### src/rtl/div_sequencer.sv
`timescale 1ns/1ps
// -----------------------------------------------------------------------------
// div_sequencer
// Multi-cycle restoring divider. A start request accepted in IDLE captures the
// operands. LOAD prepares the working registers, SHIFT performs one
// shift-subtract step per clock under an iteration down-counter, and DONE
// publishes quotient/remainder. A one-cycle done pulse follows DONE.
//
// Optional feature macro: SIGNED_DIV_EN
//   defined   : two's-complement operands, quotient truncates toward zero,
//               remainder takes the sign of the dividend
//   undefined : purely unsigned, no sign logic is built
//
// Ports
//   clk          in   1   system clock, rising edge
//   rst          in   1   asynchronous active-low reset
//   start        in   1   request, honoured only in IDLE
//   dividend     in   DW  numerator, captured when start is accepted
//   divisor      in   DW  denominator, captured when start is accepted
//   quotient     out  DW  result, held until the next completion
//   remainder    out  DW  result, held until the next completion
//   busy         out  1   operation in progress, through the done cycle
//   done         out  1   one-cycle completion pulse
//   div_by_zero  out  1   divisor was zero, held with the results
// -----------------------------------------------------------------------------
module div_sequencer #(
    parameter int DW = 16
) (
    input  logic          clk,
    input  logic          rst,
    input  logic          start,
    input  logic [DW-1:0] dividend,
    input  logic [DW-1:0] divisor,
    output logic [DW-1:0] quotient,
    output logic [DW-1:0] remainder,
    output logic          busy,
    output logic          done,
    output logic          div_by_zero
);

    localparam int            CW       = $clog2(DW);
    localparam logic [CW-1:0] CNT_LAST = CW'(DW - 1);
    localparam logic [CW-1:0] CNT_ONE  = CW'(1'b1);
    localparam logic [CW-1:0] CNT_ZERO = {CW{1'b0}};
    localparam logic [DW-1:0] ZERO     = {DW{1'b0}};
    localparam logic [DW-1:0] ALL_ONES = {DW{1'b1}};

    typedef enum logic [1:0] {
        ST_IDLE  = 2'd0,
        ST_LOAD  = 2'd1,
        ST_SHIFT = 2'd2,
        ST_DONE  = 2'd3
    } state_t;

    state_t        state_r;
    state_t        state_nxt_s;

    logic [DW-1:0] dvd_in_r;     // raw operands as captured on acceptance
    logic [DW-1:0] dvs_in_r;
    logic [DW-1:0] dvs_r;        // divisor magnitude used by the iteration
    logic [DW-1:0] rem_r;        // partial remainder
    logic [DW-1:0] q_r;          // shifts dividend out, quotient bits in
    logic [CW-1:0] cnt_r;

    logic          start_ok_s;
    logic          dvs_zero_s;
    logic [DW:0]   shifted_s;
    logic [DW:0]   trial_s;
    logic [DW-1:0] rem_step_s;
    logic [DW-1:0] q_step_s;
    logic [DW-1:0] dvd_mag_s;
    logic [DW-1:0] dvs_mag_s;
    logic [DW-1:0] q_fin_s;
    logic [DW-1:0] r_fin_s;

`ifdef SIGNED_DIV_EN
    localparam logic [DW-1:0] ONE = DW'(1'b1);

    // Two's-complement negation
    function automatic logic [DW-1:0] neg_f(input logic [DW-1:0] v);
        return (~v) + ONE;
    endfunction

    // Magnitude; the most-negative value maps onto itself, which is the
    // correct unsigned magnitude for the iteration
    function automatic logic [DW-1:0] mag_f(input logic [DW-1:0] v);
        logic [DW-1:0] m;
        if (v[DW-1]) begin
            m = neg_f(v);
        end else begin
            m = v;
        end
        return m;
    endfunction
`endif

    // The cycle carrying the done pulse still belongs to the finishing
    // operation, so a request seen then is dropped rather than accepted.
    assign start_ok_s = start & ~done;
    assign dvs_zero_s = (dvs_in_r == ZERO);

    // One restoring step: the sign bit of the DW+1 bit trial decides restore
    always_comb begin
        shifted_s = {rem_r, q_r[DW-1]};
        trial_s   = shifted_s - {1'b0, dvs_r};
        if (trial_s[DW]) begin
            rem_step_s = shifted_s[DW-1:0];
        end else begin
            rem_step_s = trial_s[DW-1:0];
        end
        q_step_s = {q_r[DW-2:0], ~trial_s[DW]};
    end

    // Operand preparation and final sign correction
    always_comb begin
`ifdef SIGNED_DIV_EN
        dvd_mag_s = mag_f(dvd_in_r);
        dvs_mag_s = mag_f(dvs_in_r);
        if (dvd_in_r[DW-1] ^ dvs_in_r[DW-1]) begin
            q_fin_s = neg_f(q_r);
        end else begin
            q_fin_s = q_r;
        end
        if (dvd_in_r[DW-1]) begin
            r_fin_s = neg_f(rem_r);
        end else begin
            r_fin_s = rem_r;
        end
`else
        dvd_mag_s = dvd_in_r;
        dvs_mag_s = dvs_in_r;
        q_fin_s   = q_r;
        r_fin_s   = rem_r;
`endif
    end

    // FSM state register
    always_ff @(posedge clk or negedge rst) begin
        if (!rst) begin
            state_r <= ST_IDLE;
        end else begin
            state_r <= state_nxt_s;
        end
    end

    // FSM next-state logic
    always_comb begin
        state_nxt_s = state_r;
        case (state_r)
            ST_IDLE: begin
                if (start_ok_s) begin
                    state_nxt_s = ST_LOAD;
                end else begin
                    state_nxt_s = ST_IDLE;
                end
            end
            ST_LOAD: begin
                if (dvs_zero_s) begin
                    state_nxt_s = ST_DONE;
                end else begin
                    state_nxt_s = ST_SHIFT;
                end
            end
            ST_SHIFT: begin
                if (cnt_r == CNT_ZERO) begin
                    state_nxt_s = ST_DONE;
                end else begin
                    state_nxt_s = ST_SHIFT;
                end
            end
            ST_DONE: begin
                state_nxt_s = ST_IDLE;
            end
            default: begin
                state_nxt_s = ST_IDLE;
            end
        endcase
    end

    // Operand capture and iteration datapath
    always_ff @(posedge clk or negedge rst) begin
        if (!rst) begin
            dvd_in_r <= ZERO;
            dvs_in_r <= ZERO;
            dvs_r    <= ZERO;
            rem_r    <= ZERO;
            q_r      <= ZERO;
            cnt_r    <= CNT_LAST;
        end else begin
            case (state_r)
                ST_IDLE: begin
                    if (start_ok_s) begin
                        dvd_in_r <= dividend;
                        dvs_in_r <= divisor;
                    end
                end
                ST_LOAD: begin
                    cnt_r <= CNT_LAST;
                    rem_r <= ZERO;
                    q_r   <= dvd_mag_s;
                    dvs_r <= dvs_mag_s;
                end
                ST_SHIFT: begin
                    rem_r <= rem_step_s;
                    q_r   <= q_step_s;
                    if (cnt_r != CNT_ZERO) begin
                        cnt_r <= cnt_r - CNT_ONE;
                    end
                end
                default: begin
                end
            endcase
        end
    end

    // Registered outputs; results change only when leaving DONE
    always_ff @(posedge clk or negedge rst) begin
        if (!rst) begin
            quotient    <= ZERO;
            remainder   <= ZERO;
            busy        <= 1'b0;
            done        <= 1'b0;
            div_by_zero <= 1'b0;
        end else begin
            busy <= (state_r != ST_IDLE);
            done <= (state_r == ST_DONE);
            if (state_r == ST_DONE) begin
                if (dvs_zero_s) begin
                    quotient    <= ALL_ONES;
                    remainder   <= dvd_in_r;
                    div_by_zero <= 1'b1;
                end else begin
                    quotient    <= q_fin_s;
                    remainder   <= r_fin_s;
                    div_by_zero <= 1'b0;
                end
            end
        end
    end

endmodule

### config.mk
export PLATFORM = asap7
export DESIGN_NAME = div_sequencer
export DESIGN_NICKNAME = d
export VERILOG_FILES = /design/src/rtl/div_sequencer.sv
export SDC_FILE = /design/constraint.sdc
export NUM_CORES = 1
export LEC_CHECK = 0
export ABC_CLOCK_PERIOD_IN_PS = 310
export BUFFER_PORTS_ARGS = -buffer_cell BUFx4_ASAP7_75t_R
export CORE_MARGIN = 0.75
export CORE_UTILIZATION = 36
export CORNER = BC
export CTS_BUF_LIST = BUFx16f_ASAP7_75t_R
export DETAILED_ROUTE_END_ITERATION = 6
export GPL_ROUTABILITY_DRIVEN = 0
export GPL_TIMING_DRIVEN = 0
export PLACE_DENSITY_LB_ADDON = 0.1
export SETUP_SLACK_MARGIN = 20.0
export SLEW_MARGIN = 10
export SYNTH_ARGS = -nofsm -noshare
export SYNTH_HDL_FRONTEND = slang
export SYNTH_SLANG_ARGS = --single-unit
### constraint.sdc
# times in ps, capacitances in fF
create_clock -name clk -period 310 [get_ports clk]
set_input_delay 15.5 -clock clk [delete_from_list [all_inputs] [get_ports clk]]
set_output_delay 15.5 -clock clk [all_outputs]
set_load 5 [all_outputs]
======== Word-level counts from Yosys, hierarchy flattened ========
Cells that the tools add are included.
word-level totals
  register bits after elaboration ......... 121
  bits of input ports ..................... 35
  output and inout bits ................... 35
  word-level logic and storage cells ...... 41
cells by class
  add/sub/neg operators ................... 2
  equality and inequality tests ........... 4
  multiplexer cells ....................... 12
  bitwise operators ....................... 3
  reduce and logical (&&, ||, !) cells .... 8
operators with widths
  operator             number
  $pmux 16 s2          2
  $mux 16              3
  $sub 17x16->17       1
  $logic_not 16->1     1
  $pmux 2 s4           1
  $pmux 4 s2           1
  $eq 2x2->1 const B   2
  $logic_not 4->1      1
  $mux 1               4
  $mux 4               1
  $reduce_and 2->1     2
  $reduce_bool 2->1    2
  $reduce_bool 4->1    1
  $sub 4x1->4 const B  1
  $eq 2x1->1 const B   1
  $logic_not 2->1      1
  $ne 2x2->1 const B   1
  $not 1->1            2
  $and 1x1->1          1

======== Logic depth before layout (Yosys ltp) ========
  depth in word-level cells ............... 4
  depth in mapped cells ................... 11
  depth with buffers taken out ............ 10

======== Least setup slack after synthesis ========
OpenSTA, ideal clock, no wires.
  path type ............................... register -> register
  start point ............................. reg dvs_r[0]
  end point ............................... reg rem_r[14], in the netlist r_fin_s[14]
  library setup time ...................... 5.2 ps
  data arrival time ....................... 269.6 ps
  data required time ...................... 304.8 ps
  slack ................................... 35.2 ps
  stages on the path, launching flop included .. 12
  path buffers ............................ 1
  clock period less this slack ............ 274.8 ps
  cell sequence ........................... DFFASRHQNx1 INVx1 AND2x2 FAx1 MAJx2 MAJx2 AO21x2 AO21x1 XNOR2x2 BUFx6f AO32x1 AO21x2
between the ends
  longest elaborated chain between the ends .. 3
ends and longest elaborated chain
  item                      line  text
  start: declaration        60    logic [DW-1:0] dvs_r;
  start signal: assignment  201   dvs_r <= dvs_mag_s;
  $sub 17x16->17            105   trial_s = shifted_s - {1'b0, dvs_r};
  $mux 16                   106   if (trial_s[DW]) begin
  $pmux 16 s2               190   case (state_r)
  end signal: assignment    204   rem_r <= rem_step_s;
  end: declaration          61    logic [DW-1:0] rem_r;
No other way between the ends.
A chain may end at the register's enable or synchronous reset.

======== Final worst setup path ========
  start point ............................. reg q_r[15], in the netlist q_fin_s[15]
  end point ............................... reg rem_r[14], in the netlist r_fin_s[14]
between the ends
  longest elaborated chain between the ends .. 3
ends and longest elaborated chain
  item                      line  text
  start: declaration        62    logic [DW-1:0] q_r;
  start signal: assignment  200   q_r <= dvd_mag_s;
  start signal: assignment  205   q_r <= q_step_s;
  $sub 17x16->17            105
  $mux 16                   106
  $pmux 16 s2               190
No other way between the ends.

==> impl_metrics.toml <==
[run_status]
status = "complete, but fails checks"
violations = "hold timing"

[clock_network]
clock-root-buffer = "BUFx16f"
clk-insertion-delay-late_ps = 49
clock_sinks = 121
clock_tree_from_tritoncts = "done"
cts_made_buffers = 17
max-clock-path-buffers = 2
cts.clk_slew.worst_paths_ps = 9
number_of_h_tree_levels = 4

[drt]
wl_um = 2440
m2_wire_length_um = 1080
drt_pass1_iterations = 3
detailroute.wirelength.m4_um = 146
drt_iter0_markers = 138
dr_wl_m3_um = 1160
top_layer_used = "M5"
routed_via_density = 6.84
drc_errors = 0
antenna_left = 0
routed_wire_length_per_instance_um = 2.21
vias = 7558

[yosys]
synthCells = 687
async_flop_share = 1.00
yosys_warnings = 1
synth_cell_type_count = 38
synthAdderAreaFrac = 0.00734
netlist_area_um2 = 99.3
postSynth.topFlopCell = "DFFASRHQNx1"
syn-mean-instance-area_um2 = 0.144
synthSimpleGateAreaFrac = 0.176
largest_family_of_logic_cells_by_synthesized_area = "compound AO/OA/AOI/OAI gates"
synth.yosys.seq_area_share = 0.462
synth-compound-area-share = 0.244
synth_xor_xnor_area_share = 0.0407
synth_seq_cells = 121

[timing]
final-setup-viol-count = 0
maxSlewHeadroom = 0.640
period_share = 0.922
max_clock_freq_mhz = 3500
setup_tns_ps = 0
rsz0062_at_grt = "yes"
final_hold_violation_count = 2
max_slew.worst_pin.slew_ps = 115
worst_hold_slack_ps = -0.717
timing.clock.skew_ps = 6.74
maxSlewViolCount = 0
post-route-min-period_ps = 286

[pwr]
comb_power_share = 0.503
power.ir.vdd_worst_mv = 10.3
p_sw_frac = 0.396
power_switching_uw = 1690
power_density_nw_per_um2 = 33200
internal_power_uw = 2570
leakagePower_uw = 0.0703
power.share.clock = 0.200
seqPwrFrac = 0.297

[setup_path]
worstSetupStartpointType = "register"
critical_path_peak_fanout = 6
required_ps = 350
timing.critical_path.arrival_ps = 325
timing_worst_setup_path_type = "register to register"
critPathCaptureType = "register"

[floorplan]
floorplan.io_pins = 70
fp.dieArea_um2 = 328
start_util = 0.364
fp.dieW_um = 18.1
core_area_um2 = 273
chipHeight_um = 18.1
fp-row-count = 61

[final_layout]
number_of_nets_in_the_final_layout = 1008
post_route_cells_drive_above_1_share = 0.365
n_antenna_cell = 0
postLayoutCoreUtil = 0.471
sequential_cell_area_um2 = 45.9
multi_input_comb_area_um2 = 46.6
synthToLayoutAreaGrowth_pct = 29.4
fillCellCount = 1509

[global_route]
total_grt_overflow = 0
grt_util_all_layers = 0.0920
grt_pass1_wl_um = 3710
grt_max_degree = 122
grt_pass1_vias = 6804

[placement]
port_buffers = 69
dp.final_hpwl_um = 1740

[hold_path]
min-delay-path-class = "input port to async pin"

[run]
max_cap_violations = 0
==> state kept, by name (all words and copies together), names as in the netlist <==
name,count
dvd_in_r,16
dvs_in_r,16
dvs_r,16
q_fin_s,16
quotient,16
r_fin_s,16
remainder,16
cnt_r,4
state_r,2
busy,1
div_by_zero,1
done,1
==> critical path, cell delays in order, from the launching register on <==
cell and delay (ps):
DFFASRHQNx1 41, BUFx6f 16, AND2x4 14, FAx1 23, MAJx2 23, MAJx2 20
AO21x2 22, AO21x1 17, XNOR2x2 36, BUFx6f 20, AO32x1 24, AO21x2 18
==> cell usage after synthesis, types with 16 or more instances <==
cell / number / area [um2]
NOR2x1: 50 / 4.37
AO21x1: 79 / 6.91
NAND2x1: 17 / 1.49
XNOR2x2: 21 / 3.37
INVx1: 77 / 3.37
BUFx2: 39 / 2.84
OR2x2: 26 / 2.27
DFFASRHQNx1: 121 / 45.9
AND3x1: 42 / 3.67
AND2x2: 26 / 2.27
AOI21x1: 35 / 4.08
AO32x1: 16 / 1.87
OA211x2: 47 / 5.48
==> logic make-up after synthesis <==
kind of cell,Yosys count
DFF,121
AOI/OAI and AO/OA,220
buffers and inverters,121
other,1
and+or+nand+nor,194
adders and majority gates,5
xor gates and xnor gates,25
==> layout by cell type (no fill, tap or decap), types with 25 or more instances in the layout <==
cell / n
TIEHIx1: 121
AO21x1: 79
AND2x2: 25
NOR2x1: 50
OA211x2: 47
BUFx2: 104
AND3x1: 42
INVx1: 76
BUFx4: 69
OR2x2: 26
AOI21x1: 35
DFFASRHQNx1: 121
==> power groups by stage <==
stage               Clock [uW]  Combinational (uW)  Sequential, uW
floorplan                    0                1720            1220
global placement             0                2060            1280
detailed placement           0                2070            1280
CTS                        858                2120            1270
global route               879                2240            1290
finish                     851                2140            1270
==> per-layer routing <==
layer,track usage,up-vias
M4,0.0201,68
M7,0,-
M1,-,2820
M5,0.0188,0
M6,0,0
M2,0.238,4336
M3,0.176,334
==> stage by stage <==
step / cells / area [um2] / worst slack, ps / power (uW)
after CTS: 1096 / 127 / 20.7 / 4250
after global placement: 998 / 115 / 14.2 / 3340
after detailed placement: 998 / 115 / 14.8 / 3350
final: 1105 / 128 / 24.3 / 4260
after global routing: 1105 / 128 / 17.5 / 4410
after floorplan: 807 / 105 / 35.2 / 2940
==> timing repair <==
action | 4_1_cts | 5_1_grt
resized for setup | 7 | 4
endpoints found under the setup margin | 17 | 17
hold buffers | 63 | 3
endpoints found under the hold margin | 32 | 37
pin swaps | 2 | 2
gates cloned | 2 | 0
setup buffers | 3 | 4
==> final timing paths <==
kind	start	end	slack, ps	depth (start not counted)
hold / removal	rst	r_fin_s[11]$_DFFE_PN0P_	-0.7	3
setup reg to reg	q_fin_s[15]$_DFFE_PN0P_	r_fin_s[14]$_DFFE_PN0P_	24	11
hold reg to reg	quotient[11]$_DFFE_PN0P_	quotient[11]$_DFFE_PN0P_	40	1
max in group asynchronous	rst	cnt_r[2]$_DFFE_PN1P_	210	5
setup / recovery	q_fin_s[15]$_DFFE_PN0P_	r_fin_s[14]$_DFFE_PN0P_	24	11
min in group clk	divisor[8]	dvs_in_r[8]$_DFFE_PN0P_	4	5
==> cell type report <==
type,count,share of cell area
Tie cell,121,0.0412
Multi-Input combinational cell,444,0.363
Tap cell,122,0.0277
Clock buffer,17,0.0424
Sequential cell,121,0.357
Timing Repair Buffer,146,0.104
Clock inverter,13,0.0108
Inverter,77,0.0263
Buffer,44,0.0279
Power figures use the tool's default switching activity.
